## config.mk

```make
export PLATFORM = asap7
export DESIGN_NAME = bin_dec_scheduler_flat
export DESIGN_NICKNAME = d
export VERILOG_FILES = /design/src/rtl/bin_dec_scheduler_if.sv /design/src/rtl/bin_dec_scheduler.sv /design/src/flat_wrapper.sv
export SDC_FILE = /design/constraint.sdc
export NUM_CORES = 1
export LEC_CHECK = 0
export BUFFER_PORTS_ARGS = -buffer_cell BUFx4_ASAP7_75t_R
export CAP_MARGIN = 20
export CORE_UTILIZATION = 60
export CORNER = TC
export DETAILED_ROUTE_END_ITERATION = 7
export PLACE_DENSITY = 0.78
export SYNTH_ARGS = -nofsm -noshare
export SYNTH_HDL_FRONTEND = slang
export SYNTH_SLANG_ARGS = --single-unit
export TNS_END_PERCENT = 10
```

## constraint.sdc

```tcl
# times in ps, capacitances in fF
create_clock -name clk -period 400 [get_ports clk]
set_input_delay 60 -clock clk [delete_from_list [all_inputs] [get_ports clk]]
set_output_delay 60 -clock clk [all_outputs]
set_load 1 [all_outputs]
```

## src/rtl/bin_dec_scheduler_if.sv

```systemverilog
// Handshake bundle for the bin decode scheduler: parser requests,
// bitstream byte stream and the decoded bin result.
// master = parser / bitstream source side, slave = scheduler side.
interface bin_dec_scheduler_if #(
  parameter int CTX_AW = 6
);
  // Bin decode request from the syntax parser
  logic              req_valid;
  logic              req_ready;
  logic              req_bypass;
  logic [CTX_AW-1:0] req_ctx;

  // Bitstream bytes
  logic              bs_valid;
  logic              bs_ready;
  logic [7:0]        bs_data;

  // Decoded bin result
  logic              bin_valid;
  logic              bin_out;
  logic [CTX_AW-1:0] bin_ctx;

  modport master (
    output req_valid, req_bypass, req_ctx, bs_valid, bs_data,
    input  req_ready, bs_ready, bin_valid, bin_out, bin_ctx
  );

  modport slave (
    input  req_valid, req_bypass, req_ctx, bs_valid, bs_data,
    output req_ready, bs_ready, bin_valid, bin_out, bin_ctx
  );
endinterface

```

## src/rtl/bin_dec_scheduler.sv

```systemverilog
// Bin decode scheduler: sequences one bin at a time through an external
// arithmetic decoder. Context-coded bins fetch their pState from an
// on-chip context table first; bypass bins go straight to the decoder.
// A small byte FIFO feeds the decoder and stalls it when it asks for a
// byte that has not arrived yet.
//
// Optional build macro: BIN_DEC_SCHED_STATS_EN adds the saturating
// statistics outputs stat_bins and stat_stalls.
module bin_dec_scheduler #(
  parameter int CTX_AW    = 6,
  parameter int BUF_DEPTH = 2
) (
  input  logic                      clk,
  input  logic                      reset,
  bin_dec_scheduler_if.slave        bus,
  input  logic                      ctx_wr_en,
  input  logic [CTX_AW-1:0]         ctx_wr_addr,
  input  logic [7:0]                ctx_wr_data,
  input  logic                      ctx_upd_en,
  input  logic [7:0]                ctx_upd_data,
  output logic                      dec_step,
  output logic                      dec_bypass,
  output logic [7:0]                dec_pstate,
  output logic [7:0]                dec_data,
  input  logic                      dec_request_byte,
  input  logic                      dec_bin
`ifdef BIN_DEC_SCHED_STATS_EN
  ,
  output logic [31:0]               stat_bins,
  output logic [31:0]               stat_stalls
`endif
);

  localparam int CTX_N = 1 << CTX_AW;
  localparam int PW    = $clog2(BUF_DEPTH);
  localparam int CW    = $clog2(BUF_DEPTH) + 1;

  localparam logic [1:0] IDLE   = 2'd0;
  localparam logic [1:0] CTX_RD = 2'd1;
  localparam logic [1:0] EXEC   = 2'd2;
  localparam logic [1:0] DONE   = 2'd3;

  // Control state
  logic [1:0]        state;
  logic              bypass_p0;
  logic [CTX_AW-1:0] ctx_p0;

  // Bin result registers
  logic              bin_out_r;
  logic [CTX_AW-1:0] bin_ctx_r;
  logic              last_bypass;

  // Context table
  logic [7:0]        ctx_mem [CTX_N];
  logic              upd_ok;
  logic              upd_hit_wr;
  logic [7:0]        pstate_rd;

  // Byte FIFO
  logic [7:0]        buf_mem [BUF_DEPTH];
  logic [PW-1:0]     wr_ptr;
  logic [PW-1:0]     rd_ptr;
  logic [CW-1:0]     count;
  logic              fifo_empty;
  logic              fifo_full;
  logic              push;
  logic              pop;

  // ---------------------------------------------------------------
  // Handshake and decoder strobes
  // ---------------------------------------------------------------
  assign bus.req_ready = (state == IDLE);
  assign bus.bin_valid = (state == DONE);
  assign bus.bin_out   = bin_out_r;
  assign bus.bin_ctx   = bin_ctx_r;

  // The decoder only advances when it has the byte it asked for.
  assign dec_step   = (state == EXEC) && !(dec_request_byte && fifo_empty);
  assign dec_bypass = bypass_p0;

  // Request acceptance and bin sequencing
  always_ff @(posedge clk or posedge reset) begin
    if (reset) begin
      state     <= IDLE;
      bypass_p0 <= 1'b0;
      ctx_p0    <= '0;
    end else begin
      case (state)
        IDLE: begin
          if (bus.req_valid) begin
            bypass_p0 <= bus.req_bypass;
            ctx_p0    <= bus.req_ctx;
            state     <= bus.req_bypass ? EXEC : CTX_RD;
          end
        end
        CTX_RD: state <= EXEC;
        EXEC: begin
          if (dec_step) begin
            state <= DONE;
          end
        end
        DONE:    state <= IDLE;
        default: state <= IDLE;
      endcase
    end
  end

  // ---------------------------------------------------------------
  // Context table: init writes, pState updates, CTX_RD fetch
  // ---------------------------------------------------------------
  // Updates apply only to the most recent context-coded bin; an init
  // write to the same entry in the same cycle takes priority.
  assign upd_ok     = ctx_upd_en && !last_bypass;
  assign upd_hit_wr = ctx_wr_en && (ctx_wr_addr == bin_ctx_r);

  // Read with write-through so a same-cycle write is never missed
  always_comb begin
    pstate_rd = ctx_mem[ctx_p0];
    if (upd_ok && (bin_ctx_r == ctx_p0)) begin
      pstate_rd = ctx_upd_data;
    end
    if (ctx_wr_en && (ctx_wr_addr == ctx_p0)) begin
      pstate_rd = ctx_wr_data;
    end
  end

  // Table storage is deliberately left untouched by reset
  always_ff @(posedge clk) begin
    if (upd_ok && !upd_hit_wr) begin
      ctx_mem[bin_ctx_r] <= ctx_upd_data;
    end
    if (ctx_wr_en) begin
      ctx_mem[ctx_wr_addr] <= ctx_wr_data;
    end
  end

  // pState presented to the decoder, loaded during the CTX_RD cycle
  always_ff @(posedge clk or posedge reset) begin
    if (reset) begin
      dec_pstate <= 8'h00;
    end else if (state == CTX_RD) begin
      dec_pstate <= pstate_rd;
    end
  end

  // ---------------------------------------------------------------
  // Bin result capture
  // ---------------------------------------------------------------
  // last_bypass starts set so no update can land before a context bin.
  always_ff @(posedge clk or posedge reset) begin
    if (reset) begin
      bin_out_r   <= 1'b0;
      bin_ctx_r   <= '0;
      last_bypass <= 1'b1;
    end else if (dec_step) begin
      bin_out_r   <= dec_bin;
      bin_ctx_r   <= ctx_p0;
      last_bypass <= bypass_p0;
    end
  end

  // ---------------------------------------------------------------
  // Bitstream byte FIFO
  // ---------------------------------------------------------------
  assign fifo_empty  = (count == '0);
  assign fifo_full   = (count == CW'(BUF_DEPTH));
  assign bus.bs_ready = !fifo_full;
  assign push        = bus.bs_valid && !fifo_full;
  assign pop         = dec_step && dec_request_byte;
  assign dec_data    = fifo_empty ? 8'h00 : buf_mem[rd_ptr];

  // Pointers wrap naturally because BUF_DEPTH is a power of two
  always_ff @(posedge clk or posedge reset) begin
    if (reset) begin
      wr_ptr <= '0;
      rd_ptr <= '0;
      count  <= '0;
    end else begin
      if (push) begin
        wr_ptr <= wr_ptr + PW'(1);
      end
      if (pop) begin
        rd_ptr <= rd_ptr + PW'(1);
      end
      case ({push, pop})
        2'b10:   count <= count + CW'(1);
        2'b01:   count <= count - CW'(1);
        default: count <= count;
      endcase
    end
  end

  // Byte storage; contents beyond the occupancy are never observed
  always_ff @(posedge clk) begin
    if (push) begin
      buf_mem[wr_ptr] <= bus.bs_data;
    end
  end

  // ---------------------------------------------------------------
  // Optional statistics
  // ---------------------------------------------------------------
`ifdef BIN_DEC_SCHED_STATS_EN
  function automatic logic [31:0] sat_inc(input logic [31:0] v);
    return (v == 32'hFFFF_FFFF) ? v : v + 32'd1;
  endfunction

  // Count delivered bins and decoder stall cycles, holding at max
  always_ff @(posedge clk or posedge reset) begin
    if (reset) begin
      stat_bins   <= 32'd0;
      stat_stalls <= 32'd0;
    end else begin
      if (state == DONE) begin
        stat_bins <= sat_inc(stat_bins);
      end
      if ((state == EXEC) && !dec_step) begin
        stat_stalls <= sat_inc(stat_stalls);
      end
    end
  end
`else
  // Statistics counters are not built in this configuration.
`endif

endmodule
```

## src/flat_wrapper.sv

```systemverilog
// flat-port wrapper written by rule: the top's interface ports become plain ports
module bin_dec_scheduler_flat 
#(
  parameter int CTX_AW    = 6,
  parameter int BUF_DEPTH = 2
)
  (clk, reset, ctx_wr_en, ctx_wr_addr, ctx_wr_data, ctx_upd_en, ctx_upd_data, dec_step, dec_bypass, dec_pstate, dec_data, dec_request_byte, dec_bin, bus_req_valid, bus_req_bypass, bus_req_ctx, bus_bs_valid, bus_bs_data, bus_req_ready, bus_bs_ready, bus_bin_valid, bus_bin_out, bus_bin_ctx);
  bin_dec_scheduler_if #(.CTX_AW(CTX_AW)) bus_i ();
  input  logic clk;
  input  logic reset;
  input  logic ctx_wr_en;
  input  logic [CTX_AW-1:0] ctx_wr_addr;
  input  logic [7:0] ctx_wr_data;
  input  logic ctx_upd_en;
  input  logic [7:0] ctx_upd_data;
  output logic dec_step;
  output logic dec_bypass;
  output logic [7:0] dec_pstate;
  output logic [7:0] dec_data;
  input  logic dec_request_byte;
  input  logic dec_bin;
  input wire logic [$bits(bus_i.req_valid)-1:0] bus_req_valid;
  input wire logic [$bits(bus_i.req_bypass)-1:0] bus_req_bypass;
  input wire logic [$bits(bus_i.req_ctx)-1:0] bus_req_ctx;
  input wire logic [$bits(bus_i.bs_valid)-1:0] bus_bs_valid;
  input wire logic [$bits(bus_i.bs_data)-1:0] bus_bs_data;
  output wire logic [$bits(bus_i.req_ready)-1:0] bus_req_ready;
  output wire logic [$bits(bus_i.bs_ready)-1:0] bus_bs_ready;
  output wire logic [$bits(bus_i.bin_valid)-1:0] bus_bin_valid;
  output wire logic [$bits(bus_i.bin_out)-1:0] bus_bin_out;
  output wire logic [$bits(bus_i.bin_ctx)-1:0] bus_bin_ctx;
  assign bus_i.req_valid = bus_req_valid;
  assign bus_i.req_bypass = bus_req_bypass;
  assign bus_i.req_ctx = bus_req_ctx;
  assign bus_i.bs_valid = bus_bs_valid;
  assign bus_i.bs_data = bus_bs_data;
  assign bus_req_ready = bus_i.req_ready;
  assign bus_bs_ready = bus_i.bs_ready;
  assign bus_bin_valid = bus_i.bin_valid;
  assign bus_bin_out = bus_i.bin_out;
  assign bus_bin_ctx = bus_i.bin_ctx;
  bin_dec_scheduler #(.CTX_AW(CTX_AW), .BUF_DEPTH(BUF_DEPTH)) u_core (.clk(clk), .reset(reset), .bus(bus_i), .ctx_wr_en(ctx_wr_en), .ctx_wr_addr(ctx_wr_addr), .ctx_wr_data(ctx_wr_data), .ctx_upd_en(ctx_upd_en), .ctx_upd_data(ctx_upd_data), .dec_step(dec_step), .dec_bypass(dec_bypass), .dec_pstate(dec_pstate), .dec_data(dec_data), .dec_request_byte(dec_request_byte), .dec_bin(dec_bin));
endmodule
```

## asap7_excerpts/config.mk

```make
# Excerpt of asap7/config.mk
# The design's config.mk overrides what is set with ?=.
export DONT_USE_CELLS          = *x1p*_ASAP7* *xp*_ASAP7*
export DONT_USE_CELLS          += SDF* ICG*
export MIN_ROUTING_LAYER       ?= M2
export MIN_CLK_ROUTING_LAYER   ?= M4
export MAX_ROUTING_LAYER       ?= M7
```

## asap7_excerpts/tech.lef

```lef
# Excerpt of asap7/lef/asap7_tech_1x_201209.lef
LAYER M2
  TYPE ROUTING ;
  DIRECTION HORIZONTAL ;
  WIDTH 0.018 ;
  PITCH 0.045 0.036 ;
END M2
LAYER M3
  TYPE ROUTING ;
  DIRECTION VERTICAL ;
  PITCH 0.036 ;
  WIDTH 0.018 ;
END M3
LAYER M4
  TYPE ROUTING ;
  DIRECTION HORIZONTAL ;
  PITCH 0.048 ;
  WIDTH 0.024 ;
END M4
LAYER M5
  TYPE ROUTING ;
  DIRECTION VERTICAL ;
  PITCH 0.048 ;
  WIDTH 0.024 ;
END M5
LAYER M6
  TYPE ROUTING ;
  DIRECTION HORIZONTAL ;
  PITCH 0.064 ;
  WIDTH 0.032 ;
END M6
LAYER M7
  TYPE ROUTING ;
  DIRECTION VERTICAL ;
  PITCH 0.064 ;
  WIDTH 0.032 ;
  TYPE ROUTING ;
  DIRECTION VERTICAL ;
END M7
# Excerpt of asap7/lef/asap7sc7p5t_28_R_1x_220121a.lef
SITE asap7sc7p5t
  CLASS CORE ;
  SIZE 0.054 BY 0.270 ;
END asap7sc7p5t
```

## asap7_excerpts/setRC.tcl

```tcl
# Excerpt of asap7/setRC.tcl
# kohm/um and fF/um, for estimates until the routed wires are extracted.
set_layer_rc -layer M2 -resistance 4.62311E-02 -capacitance 1.84542E-01
set_layer_rc -layer M3 -resistance 3.63251E-02 -capacitance 1.53955E-01
set_layer_rc -layer M4 -resistance 2.03083E-02 -capacitance 1.89434E-01
set_layer_rc -layer M5 -resistance 1.93005E-02 -capacitance 1.71593E-01
set_layer_rc -layer M6 -resistance 1.18619E-02 -capacitance 1.76146E-01
set_layer_rc -layer M7 -resistance 1.25311E-02 -capacitance 1.47030E-01
set_wire_rc -signal -resistance 3.23151E-02 -capacitance 1.73323E-01
set_wire_rc -clock -resistance 5.13971E-02 -capacitance 1.44549E-01
```

## asap7_excerpts/cells.lib

```liberty
/* An excerpt, not the whole library; the values are those that the flow read. It holds, for a
   selection of cell families, the type with the most instances after synthesis of the first run.
   Some cells of the worst setup path after synthesis of the first run are included. Delay tables
   are given for some arcs of that path. All files have the units and conditions of the first.
   Everything else is left out. */
/* asap7/lib/NLDM/asap7sc7p5t_AO_RVT_TT_nldm_211120.lib.gz */
library (asap7sc7p5t_AO_RVT_TT_nldm_211120) {
  delay_model : table_lookup;
  capacitive_load_unit (1,ff);
  leakage_power_unit : "1pW";
  time_unit : "1ps";
  voltage_unit : "1V";
  input_threshold_pct_fall : 50;
  input_threshold_pct_rise : 50;
  nom_temperature : 25;
  nom_voltage : 0.7;
  output_threshold_pct_fall : 50;
  output_threshold_pct_rise : 50;
  slew_lower_threshold_pct_fall : 10;
  slew_lower_threshold_pct_rise : 10;
  slew_upper_threshold_pct_fall : 90;
  slew_upper_threshold_pct_rise : 90;
  operating_conditions (PVT_0P7V_25C) {
    process : 1;
    temperature : 25;
    voltage : 0.7;
  }
  cell (AO21x1_ASAP7_75t_R) {
    area : 0.08748;
    leakage_power () {
      value : 121.333;
    }
    pin (Y) {
      direction : output;
      function : "(A1 * A2) + (B)";
    }
    pin (A1) {
      direction : input;
      capacitance : 0.556025;
      rise_capacitance : 0.556025;
      fall_capacitance : 0.547479;
    }
    pin (A2) {
      direction : input;
      capacitance : 0.57002;
      rise_capacitance : 0.57002;
      fall_capacitance : 0.56961;
    }
    pin (B) {
      direction : input;
      capacitance : 0.570737;
      rise_capacitance : 0.56451;
      fall_capacitance : 0.570737;
    }
  }
}
/* asap7/lib/NLDM/asap7sc7p5t_INVBUF_RVT_TT_nldm_220122.lib.gz */
library (asap7sc7p5t_INVBUF_RVT_TT_nldm_211120) {
  lu_table_template (delay_template_7x7_x1) {
    variable_1 : input_net_transition;
    variable_2 : total_output_net_capacitance;
  }
  cell (BUFx4f_ASAP7_75t_R) {
    area : 0.11664;
    pin (Y) {
      direction : output;
      function : "A";
      timing () {
        related_pin : "A";
        timing_sense : positive_unate;
        timing_type : combinational;
        cell_fall (delay_template_7x7_x1) {
          index_1 ("5, 10, 20, 40, 80, 160, 320");
          index_2 ("2.88, 5.76, 11.52, 23.04, 46.08, 92.16, 184.32");
          values ( \
            "17.5583, 20.5875, 25.786, 35.4786, 54.4053, 92.0389, 167.31", \
            "19.3682, 22.2991, 27.5197, 37.2111, 56.1482, 93.8248, 169.025", \
            "22.941, 25.9408, 31.1485, 40.7929, 59.7147, 97.3682, 172.606", \
            "29.1482, 32.2832, 37.5894, 47.3104, 66.2207, 103.872, 179.093", \
            "37.6572, 41.0096, 46.4767, 56.3074, 75.2479, 112.885, 188.077", \
            "49.3272, 53.0293, 58.8719, 68.9032, 87.8997, 125.603, 200.791", \
            "65.1714, 69.4228, 75.8664, 86.4103, 105.288, 142.726, 217.684" \
          );
        }
      }
    }
    pin (A) {
      direction : input;
      capacitance : 1.00419;
      rise_capacitance : 1.00419;
      fall_capacitance : 1.00375;
    }
  }
}
/* asap7/lib/NLDM/asap7sc7p5t_SEQ_RVT_TT_nldm_220123.lib */
library (asap7sc7p5t_SEQ_RVT_TT_nldm_220123) {
  lu_table_template (delay_template_7x7) {
    variable_1 : input_net_transition;
    variable_2 : total_output_net_capacitance;
  }
  cell (DFFASRHQNx1_ASAP7_75t_R) {
    area : 0.37908;
    pin (QN) {
      direction : output;
      function : "IQN";
      timing () {
        related_pin : "CLK";
        timing_sense : non_unate;
        timing_type : rising_edge;
        cell_fall (delay_template_7x7) {
          index_1 ("5, 10, 20, 40, 80, 160, 320");
          index_2 ("0.72, 1.44, 2.88, 5.76, 11.52, 23.04, 46.08");
          values ( \
            "52.3163, 58.133, 67.2161, 80.6453, 102.26, 141.037, 216.121", \
            "54.0278, 59.8579, 68.9454, 82.3745, 103.994, 142.767, 217.848", \
            "57.3852, 63.2169, 72.3062, 85.7377, 107.359, 146.133, 221.215", \
            "63.0432, 68.8819, 77.9739, 91.4094, 113.046, 151.79, 226.828", \
            "71.2421, 77.1001, 86.1947, 99.6339, 121.274, 160.028, 235.072", \
            "82.509, 88.3227, 97.4044, 110.844, 132.466, 171.227, 246.26", \
            "97.6352, 103.419, 112.47, 125.896, 147.549, 186.348, 261.403" \
          );
        }
      }
    }
    pin (CLK) {
      direction : input;
      capacitance : 0.462899;
      rise_capacitance : 0.462899;
      fall_capacitance : 0.461096;
    }
    pin (D) {
      direction : input;
      capacitance : 0.561679;
      rise_capacitance : 0.561679;
      fall_capacitance : 0.558755;
    }
    pin (RESETN) {
      direction : input;
      capacitance : 0.73979;
      rise_capacitance : 0.73979;
      fall_capacitance : 0.737324;
    }
    pin (SETN) {
      direction : input;
      capacitance : 1.07945;
      rise_capacitance : 1.07724;
      fall_capacitance : 1.07945;
    }
    ff (IQN,IQNN) {
      clear : "!SETN";
      clocked_on : "CLK";
      next_state : "!D";
      preset : "!RESETN";
    }
  }
  cell (DFFHQNx1_ASAP7_75t_R) {
    area : 0.2916;
    leakage_power () {
      value : 229.737;
    }
    pin (QN) {
      direction : output;
      function : "IQN";
    }
    pin (CLK) {
      direction : input;
      capacitance : 0.474736;
      rise_capacitance : 0.474467;
      fall_capacitance : 0.474736;
    }
    pin (D) {
      direction : input;
      capacitance : 0.558822;
      rise_capacitance : 0.558822;
      fall_capacitance : 0.555706;
    }
    ff (IQN,IQNN) {
      clocked_on : "CLK";
      next_state : "!D";
    }
  }
}
/* asap7/lib/NLDM/asap7sc7p5t_SIMPLE_RVT_TT_nldm_211120.lib.gz */
library (asap7sc7p5t_SIMPLE_RVT_TT_nldm_211120) {
  lu_table_template (delay_template_7x7_x1) {
    variable_1 : input_net_transition;
    variable_2 : total_output_net_capacitance;
  }
  cell (AND3x1_ASAP7_75t_R) {
    area : 0.08748;
    leakage_power () {
      value : 100.76;
    }
    pin (Y) {
      direction : output;
      function : "(A * B * C)";
    }
    pin (A) {
      direction : input;
      capacitance : 0.589755;
      rise_capacitance : 0.589102;
      fall_capacitance : 0.589755;
    }
    pin (B) {
      direction : input;
      capacitance : 0.553015;
      rise_capacitance : 0.553015;
      fall_capacitance : 0.541101;
    }
    pin (C) {
      direction : input;
      capacitance : 0.55229;
      rise_capacitance : 0.55229;
      fall_capacitance : 0.539277;
    }
  }
  cell (AND4x1_ASAP7_75t_R) {
    area : 0.10206;
    pin (Y) {
      direction : output;
      function : "(A * B * C * D)";
      timing () {
        related_pin : "B";
        timing_sense : positive_unate;
        timing_type : combinational;
        cell_rise (delay_template_7x7_x1) {
          index_1 ("5, 10, 20, 40, 80, 160, 320");
          index_2 ("0.72, 1.44, 2.88, 5.76, 11.52, 23.04, 46.08");
          values ( \
            "27.9987, 32.177, 39.1535, 51.4281, 74.5674, 120.1, 210.929", \
            "29.0644, 33.2194, 40.2012, 52.5087, 75.6358, 121.175, 212.004", \
            "31.2459, 35.3909, 42.3627, 54.6418, 77.7874, 123.332, 214.163", \
            "35.6354, 39.8292, 46.6872, 59.0501, 82.215, 127.782, 218.62", \
            "42.0412, 46.3338, 53.5603, 66.1227, 89.52, 135.085, 225.929", \
            "51.1618, 55.6198, 62.8849, 75.5051, 99.0719, 145.125, 235.973", \
            "64.4875, 69.4905, 77.0431, 90.1199, 113.503, 159.265, 250.59" \
          );
        }
      }
    }
    pin (A) {
      direction : input;
      capacitance : 0.59462;
      rise_capacitance : 0.593463;
      fall_capacitance : 0.59462;
    }
    pin (B) {
      direction : input;
      capacitance : 0.552521;
      rise_capacitance : 0.552521;
      fall_capacitance : 0.541169;
    }
    pin (C) {
      direction : input;
      capacitance : 0.549304;
      rise_capacitance : 0.549304;
      fall_capacitance : 0.53609;
    }
    pin (D) {
      direction : input;
      capacitance : 0.567779;
      rise_capacitance : 0.567779;
      fall_capacitance : 0.554802;
    }
  }
  cell (NAND2x1_ASAP7_75t_R) {
    area : 0.08748;
    leakage_power () {
      value : 91.2355;
    }
    pin (Y) {
      direction : output;
      function : "(!A) + (!B)";
    }
    pin (A) {
      direction : input;
      capacitance : 0.990183;
      rise_capacitance : 0.990183;
      fall_capacitance : 0.953971;
    }
    pin (B) {
      direction : input;
      capacitance : 0.990331;
      rise_capacitance : 0.988843;
      fall_capacitance : 0.990331;
    }
  }
  cell (NOR2x1_ASAP7_75t_R) {
    area : 0.08748;
    leakage_power () {
      value : 82.0628;
    }
    pin (Y) {
      direction : output;
      function : "(!A * !B)";
    }
    pin (A) {
      direction : input;
      capacitance : 1.00136;
      rise_capacitance : 0.963743;
      fall_capacitance : 1.00136;
    }
    pin (B) {
      direction : input;
      capacitance : 1.01718;
      rise_capacitance : 1.01718;
      fall_capacitance : 1.01471;
    }
  }
}
```

# The excerpt's cells in the synthesized netlist of the first run
synth_cell_usage:
  columns: ["lib_cell", "n", "area_um2"]
  rows:
  - ["AO21x1", 1126, 98.502]
  - ["NOR2x1", 551, 48.201]
  - ["DFFHQNx1", 528, 153.965]
  - ["AND3x1", 354, 30.968]
  - ["NAND2x1", 312, 27.294]
  - ["DFFASRHQNx1", 29, 10.993]
  - ["BUFx4f", 29, 3.383]
  - ["AND4x1", 12, 1.225]
  - ["other types (32)", 1362, 126.350]
  - ["all cells", 4303, 500.881]

# Slew, load and delay along the worst setup path after synthesis of the first run
# OpenSTA, ideal clock, no wires.
synth_path_start:
  path_type: "register to register"
  launch_clk_at_ps: 0.0
synth_arcs:
  columns: ["lib_cell", "arc", "edges", "input_transition_ps", "fanout", "output_load_fF", "arc_delay_ps", "t_out_ps"]
  rows:
  - ["DFFASRHQNx1", "CLK->QN", "rise->fall", 0.0, 2, 2.39, 62.4, 62.4]
  - ["BUFx6f", "A->Y", "fall->fall", 34.7, 10, 8.44, 29.8, 92.2]
  - ["BUFx4f", "A->Y", "fall->fall", 15.0, 10, 6.66, 24.9, 117.1]
  - ["BUFx3", "A->Y", "fall->fall", 15.8, 10, 6.03, 26.8, 143.9]
  - ["BUFx3", "A->Y", "fall->fall", 18.1, 10, 7.64, 29.4, 173.3]
  - ["AND2x2", "A->Y", "fall->fall", 21.6, 1, 0.57, 24.1, 197.4]
  - ["AO21x1", "B->Y", "fall->fall", 7.4, 1, 0.57, 20.8, 218.1]
  - ["AO21x1", "A2->Y", "fall->fall", 9.1, 1, 0.95, 21.1, 239.2]
  - ["OAI21x1", "A2->Y", "fall->rise", 11.9, 1, 0.55, 11.5, 250.7]
  - ["AND4x1", "B->Y", "rise->rise", 14.3, 1, 1.06, 32.0, 282.6]
  - ["OA31x2", "A3->Y", "rise->rise", 18.2, 1, 0.56, 26.5, 309.1]
synth_capture:
  arrival_ps: 309.1
  required_ps: 381.0
  slack_ps: 71.9

==> metrics.txt, run 1 <==
final wirelength=13.8 mm; CORE AREA=825 µm²; LEAKAGE=437 nW; Worst EP required=a little under 500 ps; top routing layer used=M7; final hold violation count=0; Worst Setup End Kind=flip-flop; initial drt markers=1244; Final setup viols=0; Routed WL per cell=between 3 and 4 µm; htree depth=1; CTS Sinks=557; Design Power=8.94 mW; maximum VDD drop=7100 µV; Net Sw Frac=0.353; Post-synth top cells=AO21x1, NOR2x1, DFFHQNx1; cell row count=106; total CTS buffers=31; fmax=2.50 GHz; normalized max-slew margin=0.282; multi-input combinational cell area=289 µm²; RSZ-0062 raised after global routing=false; CP arrival=482 ps; CP Class=flip-flop to flip-flop; FF/Latch Area=165 µm²; DIE AREA=between 900 and 1000 µm²; DRT M2 WL=4.59 mm; critical path startpoint category=flip-flop; reg2reg start=u_core.bus.bin_ctx[5]; Worst-Margin Slew=230 ps; global-route wire length before repair=between 15 and 20 mm; grt ovf=0; Clock Power Share=0.140; dominant synthesized flop cell=DFFHQNx1; M4 WL=2.24 mm; max-cap violation count=0; Pre-Repair DR Iteration Count=4; Reg2Reg Depth=7; Worst Path Max Fanout=11; routability cong.=approximately 0.63; Final nets=4268; Post-Synthesis Cell Area=501 µm²; Non-Filler Instances=4512; drc violations=0; Post-DP HPWL=8.72 mm; DR vias/cell=8.77; wire length on M3=about 6.5 mm; Hold Path Depth=3; worst reg2reg endpoint=u_core.dec_pstate[7]; post-synth top area share=0.307; Clock Tree Buf Depth=3; Via Count=approximately 40000; worst skew pair latency=110 ps; # diodes=0; Mapped Avg Cell Area=0.116 µm²; Hold Path Origin=bus_req_ctx[2]; worst hold path type=input port to flip-flop; Final Slew Violations=0; Clk pin slew, worst setup/hold paths=22 ps; Root Driver=BUFx8; Die X=between 30 and 40 µm; period utilization=0.999; DRT antenna net count=0; P&R area growth vs syn=2.57%; asr flop ratio synth=0.0521; combinational power share=0.441; aggregate global-route resource usage=0.165; area leader, netlist=DFFHQNx1; largest cells by area after synthesis=DFFHQNx1, AO21x1, NOR2x1; Yosys warning count=1; P_int=5.78 mW; P_sw=3.16 mW; initial core utilization=0.607; Total Neg Setup Slack=0 ps; I/O pins=73; CTS tree=done; PortBufs=72; die height=30.9 µm; cell with the most instances after synthesis=AO21x1; Synth Instances=4303; sequential fraction of the synthesis area=0.329; P per Cell Area=17400 nW/µm²; share of layout cells above drive strength 1=0.224; Yosys reg bits=557; fin crit period=400 ps; Seq pwr share=0.419; largest net degree at the start of global routing=67; Synth cell types=40; placed cells=4419; clock skew=14.7 ps; register-to-register setup slack=roughly 0.26 ps; fill count=4335; hold-critical path endpoint=u_core.ctx_p0[2]; vias in the first global route=32900; status=completed
[registers in the layout, summed over array words and instances, names as in the netlist]
signal,flops
u_core.buf_mem,16
u_core.bus.bin_ctx,6
u_core.bus.bin_out,1
u_core.count,2
u_core.ctx_mem,512
u_core.ctx_p0,6
u_core.dec_bypass,1
u_core.dec_pstate,8
u_core.last_bypass,1
u_core.rd_ptr,1
u_core.state,2
u_core.wr_ptr,1
[cells in the final DEF, fill, tap and decap left out, types with 41 or more instances in the layout]
master,synthesis,final
OR4x1,42,42
BUFx2,273,41
BUFx3,82,150
INVx1,182,181
NAND2x1,312,311
DFFHQNx1,528,528
NOR2x1,551,551
AND2x2,240,239
BUFx4,0,72
AO21x1,1126,1126
OA211x2,188,188
AND3x1,354,354
OR2x2,62,62
[critical path, stage by stage, from the launching register on]
cell and delay [ps]:
DFFASRHQNx1 95, XOR2x2 42, OR4x1 36, OR4x1 77
NAND2x1 40, AO221x1 30, OA211x2 27, AO21x1 19
[cell families (layout without fill, tap and decap cells)]
| logic type | after synthesis | in the layout | share of synthesized area |
|---|---|---|---|
| xor gates and xnor gates | 22 | 22 | 0.00722 |
| DFF | 557 | 557 | 0.329 |
| other | 1 | 29 | 0.0000873 |
| AOI/OAI and AO/OA | 1474 | 1474 | 0.283 |
| and+or+nand+nor | 1619 | 1619 | 0.286 |
| buffers and inverters | 630 | 545 | 0.0945 |
[power groups by stage]
stage	registers (mW)	clock network (mW)	logic, mW
6_report	3.75	1.25	3.95
2_1_floorplan	3.67	0	3.32
4_1_cts	3.74	1.24	3.86
3_3_place_gp	3.80	0	3.81
5_1_grt	3.78	1.28	4.06
3_5_place_dp	3.79	0	3.84
[worst max-delay path by stage]
stage | startpoint | endpoint | slack, ps | depth (start not counted)
after global placement | u_core.ctx_p0[0] | u_core.dec_pstate[4] | 13 | 9
final | u_core.bus.bin_ctx[5] | u_core.dec_pstate[7] | 0.3 | 7
after CTS | u_core.ctx_p0[0] | u_core.dec_pstate[4] | 0.8 | 9
after global routing | u_core.ctx_p0[1] | u_core.dec_pstate[7] | 2 | 7
after floorplan | u_core.ctx_p0[0] | u_core.dec_pstate[5] | 72 | 10
after detailed placement | u_core.ctx_p0[0] | u_core.dec_pstate[4] | 9 | 9
[area by class of cell]
cell class                      count  area share
Clock buffer                       46      0.0232
Clock inverter                     10     0.00170
Inverter                          187      0.0162
Multi-Input combinational cell   3115       0.562
Sequential cell                   557       0.321
Tap cell                          266      0.0151
Tie cell                           29     0.00247
Timing Repair Buffer              301      0.0581
Timing Repair inverter              1    0.000170
[per-stage QoR]
stage	utilization	worst slack (ps)	hold slack, ps	area, µm²
5_1_grt	0.623	2.00	0.439	514
2_1_floorplan	-	71.9	56.4	502
3_5_place_dp	0.603	9.17	64.9	498
6_report	0.623	0.257	5.23	514
4_1_cts	0.622	0.840	1.85	513
3_3_place_gp	0.603	13.1	64.7	498
[metal layers]
layer	vias up	global-route usage
M1	14500	-
M3	3629	0.332
M4	346	0.0404
M2	21100	0.403
M6	4	0.000712
M5	15	0.0259
M7	-	0.000232
[timing repair]
item / CTS / global route
resized for setup: 0 / 3
hold buffers: 31 / 3
endpoints found under the setup margin: 0 / 8
setup buffers: 0 / 2
endpoints found under the hold margin: 35 / 3
Note: power is estimated with default switching activity, not from simulation.
==> run 2: changes to the inputs <==
- CTS_CLUSTER_DIAMETER: unset -> 50
- clock period: 400 -> 440 ps (I/O delays scaled with it)
==> run 2 against run 1 <==
Clock power fell by 4%. Flip-flop and latch count stayed put. Global-route usage fell by 0.55 points. Wire length fell by 4.2%. Sequential share of layout area rose by 0.22 points.
==> metrics.txt, run 2 (synthesized netlist as in run 1, its figures left out) <==
CTS tree=done; grt ovf=0; Worst Path Max Fanout=16; Final Slew Violations=0; hold slack=4.22 ps; most frequent cells in the layout=AO21x1, NOR2x1, DFFHQNx1; routability cong.=0.604; LEAKAGE=433 nW; Post-DP HPWL=8.07 mm; max FFs per register=512; I/O pins=73; Clock Tree Buf Depth=3; biggest regs=u_core.ctx_mem: 512 flops, u_core.buf_mem: 16 flops, u_core.dec_pstate: 8 flops; fill count=roughly 4500; DRT M2 WL=approximately 4.3 mm; max incr delay on CP=72 ps; max-cap violation count=0; Root Driver=BUFx8; most common cell after layout, fill and taps aside=AO21x1; Pre-Repair DR Iteration Count=5; Total Neg Setup Slack=0 ps; Routed WL per cell=around 2.9 µm; die height=30.9 µm; DRT antenna net count=0; Slowest-stage cell, CP=OA211x2; CP arrival=351 ps; worst path cell trace=NAND2x1, OA211x2, BUFx4; final wirelength=13.2 mm; multi-input combinational cell area=between 200 and 300 µm²; Hold-fix buffers, CTS=22; worst skew pair latency=108 ps; FF/Latch Area=165 µm²; clock skew=about 15 ps; Largest Register=u_core.ctx_mem; maximum VDD drop=5250 µV; cell row count=roughly 110; wire length on M3=between 6 and 7 mm; CORE AREA=825 µm²; vias in the first global route=32700; Die X=around 31 µm; Worst-Margin Slew=230 ps; Final nets=4231; post-CTS setup buffer count=0; Worst Setup End Kind=output pin; total CTS buffers=31; post-CTS resize count=0; worst hold path type=input port to flip-flop; CTS Sinks=557; P&R area growth vs syn=1.89%; share of layout cells above drive strength 1=0.216; # diodes=0; P per Cell Area=between 15000 and 20000 nW/µm²; Via Count=38800; initial core utilization=0.607; initial drt markers=1151; DR vias/cell=slightly below 9; normalized max-slew margin=0.281; htree depth=1; fin crit period=417 ps; Clk pin slew, worst setup/hold paths=18 ps; PortBufs=72; drc violations=0; RSZ-0062 raised after global routing=false; Core Util, Final=0.618; critical path startpoint category=flip-flop; pre-CTS setup slack=51.3 ps; M4 WL=2.16 mm; CP Class=flip-flop to output pin; period utilization=0.949; aggregate global-route resource usage=0.159; fmax=2.40 GHz; Setup WS post-layout=22.5 ps; Final setup viols=0; final hold violation count=0; status=completed; DIE AREA=954 µm²; largest net degree at the start of global routing=67; global-route wire length before repair=about 19 mm; Worst EP required=374 ps; DP Area=495 µm²; final instance area=510 µm²
-- run 2: changes by cell type in the layout (fill, tap and decap cells not counted), sizes merged --
cell	before	now
INV	198	194
BUF	347	314
-- run 2: where the power goes --
| group | switching (mW) | total (mW) | internal (mW) |
|---|---|---|---|
| clock | 0.555 | 1.20 | 0.641 |
| combinational | 1.68 | 3.53 | 1.85 |
| sequential | 0.587 | 3.38 | 2.79 |
-- run 2: area by class of cell --
type	instances	share of cell area
tie	29	0.00249
sequential	557	0.323
inverter	187	0.0163
timing repair buffer	265	0.0502
clock inverter	7	0.00123
clock buffer	49	0.0259
tap	266	0.0152
multi-input combinational	3115	0.565
-- run 2: worst paths after layout --
check / from / endpoint / slack [ps] / depth (start not counted)
max in group asynchronous: reset / u_core.last_bypass / 369 / 4
hold / removal: bus_bs_data[6] / u_core.buf_mem[0][6] / 4 / 3
min in group asynchronous: reset / u_core.state[1] / 14 / 4
hold reg to reg: u_core.buf_mem[1][6] / u_core.buf_mem[1][6] / 65 / 2
setup / recovery: u_core.count[1] / dec_step / 23 / 3
setup reg to reg: u_core.ctx_p0[0] / u_core.dec_pstate[5] / 39 / 9
-- run 2: routing by layer --
metal,track usage,share of wire
M4,0.0441,0.16
M2,0.376,0.33
M7,0,0
M6,0,0
M5,0.0302,0.030
M3,0.324,0.48
-- run 2: through the flow --
stage                     power, mW  instances
after floorplan                6.35       4331
after global placement         6.86       4397
after detailed placement       6.89       4397
after CTS                      8.04       4475
after global routing           8.29       4475
final                          8.11       4475
-- run 2: worst max-delay path: cells and delay by family (launching register included) --
family                 cells  cell delay (ps)
flip-flops                 1               70
AND/OR/NAND/NOR            1               43
buffers and inverters      1               47
AO/OA/AOI/OAI              1               72
==> run 3: changes to the inputs <==
- ABC_AREA: unset -> 1
- CAP_MARGIN: 20 -> unset
==> run 3 against run 2 <==
Clock skew down 2.7 ps. Global-route usage down 1.6 points. Synthesized area up 7.4%. Sequential power up 5%. Hold slack better by 4.7 ps. Flip-flop and latch count unchanged. Combinational power up 4%. Via count down 2.4%. First-iteration DRC count down 45%. Register-to-register slack better by 6 ps. Cell count up 2.3%. Critical path type is now flip-flop to flip-flop. Critical endpoint is now u_core.dec_pstate[5]. Largest power group unchanged.
==> metrics.txt, run 3 <==
fill count=about 4700; final wirelength=12.4 mm; total CTS buffers=34; Reg2Reg Depth=11; fin crit period=395 ps; initial drt markers=~640; share of layout cells above drive strength 1=0.155; largest cells by area after synthesis=DFFHQNx1, OAI21x1, NOR2x1; max-cap violation count=0; CORE AREA=889 µm²; period utilization=0.898; multi-input combinational cell area=332 µm²; PortBufs=72; Root Driver=BUFx8; Worst-Margin Slew=212 ps; Synth Instances=4333; grt ovf=0; critical path startpoint category=flip-flop; largest net degree at the start of global routing=157; cell row count=110; Worst EP required=a little over 500 ps; CP Class=flip-flop to flip-flop; Post-synth top cells=OAI21x1, NOR2x1, NAND2x1; LEAKAGE=about 470 nW; Final nets=4324; Clock Tree Buf Depth=3; # diodes=0; post-CTS resize count=0; post-CTS setup buffer count=0; cell with the most instances after synthesis=OAI21x1; Final setup viols=0; area leader, netlist=DFFHQNx1; Yosys warning count=1; biggest regs=u_core.ctx_mem: 512 flops, u_core.buf_mem: 16 flops, u_core.dec_pstate: 8 flops; Post-Synthesis Cell Area=538 µm²; die height=31.9 µm; max incr delay on CP=75 ps; post-synth top area share=0.286; DR vias/cell=8.26; final hold violation count=0; worst path cell trace=BUFx6f, BUFx6f, NAND2x1, NAND2x1, NAND2x1, OAI21x1, OAI21x1, OAI21x1, OAI21x1, OAI21x1, AOI21x1; worst hold path type=input port to flip-flop; Hold Path Depth=3; max FFs per register=512; worst skew pair latency=96 ps; status=completed; CP most frequent cell=OAI21x1; Net Sw Frac=0.404; hold-critical path endpoint=u_core.dec_pstate[4]; Slowest-stage cell, CP=DFFASRHQNx1; Design Power=between 8 and 9 mW; global-route wire length before repair=roughly 19 mm; Worst Path Max Fanout=a little under 60; register-to-register setup slack=about 45 ps; DIE AREA=1020 µm²; Post-DP HPWL=8.09 mm; combinational power share=0.437; Largest Register=u_core.ctx_mem; P per Cell Area=15200 nW/µm²; Clk pin slew, worst setup/hold paths=16 ps; aggregate global-route resource usage=0.143; CTS Sinks=557; maximum VDD drop=8340 µV; Total Neg Setup Slack=0 ps; WP depth=11; Crit path buffers/inverters=2; FF/Latch Area=between 150 and 200 µm²; Yosys reg bits=557; CP delay by family, top=compound AO/OA/AOI/OAI gates; P&R area growth vs syn=2.74%; Via Count=37800; worst reg2reg endpoint=u_core.dec_pstate[5]; CP arrival=465 ps; DRT antenna net count=0; most common cell after layout, fill and taps aside=OAI21x1; Hold Path Origin=ctx_wr_data[4]; normalized max-slew margin=0.336; reg2reg start=u_core.ctx_p0[0]; vias in the first global route=~32000; Hold-fix buffers, CTS=17; fmax=2.53 GHz; Clock Power Share=0.140; P_int=between 4 and 5 mW; Worst Setup End Kind=flip-flop; routability cong.=~0.59; Die X=31.9 µm; P_sw=3.39 mW; Final Slew Violations=0; Core Util, Final=0.622; htree depth=2; Seq pwr share=0.423; Mapped Avg Cell Area=between 0.1 and 0.15 µm²; RSZ-0062 raised after global routing=false; clock skew=around 12 ps; asr flop ratio synth=0.0521; drc violations=0; Routed WL per cell=2.71 µm; dominant synthesized flop cell=DFFHQNx1; Synth cell types=38; Pre-Repair DR Iteration Count=4; most frequent cells in the layout=OAI21x1, NOR2x1, NAND2x1; sequential fraction of the synthesis area=0.307; initial core utilization=0.606; I/O pins=73; CTS tree=done
run 3: cell families (layout without fill, tap and decap cells):
kind of cell,after synthesis,after routing,share of synthesized area
compound gates,1759,1759,0.352
xor+xnor,16,16,0.00477
buf+inv,483,424,0.0763
flops,557,557,0.307
other cells,1,29,0.0000813
simple gates,1517,1517,0.261
run 3: power groups by stage:
stage               Sequential, mW  Clock (mW)  Combinational (mW)
global placement              3.59           0                3.59
floorplan                     3.49           0                3.14
finish                        3.54        1.17                3.67
detailed placement            3.60           0                3.63
CTS                           3.54        1.17                3.63
global route                  3.59        1.21                3.81
run 3: worst min-delay path: cells and delay by family:
family                 cells  cell delay (ps)
AO/OA/AOI/OAI              2               23
buffers and inverters      1               25
run 3: routing by layer:
layer / routed length (µm) / global-route usage
M2: 4420 / 0.352
M3: 6120 / 0.293
M4: 1620 / 0.0296
M5: 243 / 0.0186
M6: 0 / 0
M7: 0 / 0
run 3: how the worst max path moves through the flow:
stage                            end                  start  slack [ps]
2_1_floorplan  u_core.ctx_mem[15][5]  u_core.bus.bin_ctx[5]         107
3_3_place_gp   u_core.ctx_mem[28][3]         ctx_wr_addr[5]          61
3_5_place_dp   u_core.ctx_mem[28][1]         ctx_wr_addr[5]          60
4_1_cts        u_core.ctx_mem[29][3]  u_core.bus.bin_ctx[5]          58
5_1_grt         u_core.dec_pstate[2]       u_core.ctx_p0[1]          35
6_report        u_core.dec_pstate[5]       u_core.ctx_p0[0]          45
run 3: per-stage QoR:
stage | instances | hold WS [ps] | worst slack [ps] | cell area, µm²
5_1_grt | 4578 | 2.35 | 35.2 | 553
2_1_floorplan | 4361 | 48.9 | 107 | 539
3_3_place_gp | 4500 | 50.2 | 61.0 | 538
4_1_cts | 4576 | 1.61 | 58.0 | 553
3_5_place_dp | 4500 | 50.6 | 60.3 | 538
6_report | 4578 | 8.89 | 44.9 | 553
run 3: cell type report:
type	count	share of cell area
tie cells	29	0.00229
well taps	276	0.0146
clock inverters	7	0.00164
clock buffers	52	0.0233
inverters	81	0.00736
multi-input cells	3292	0.601
flip-flops and latches	557	0.298
repair buffers	284	0.0518
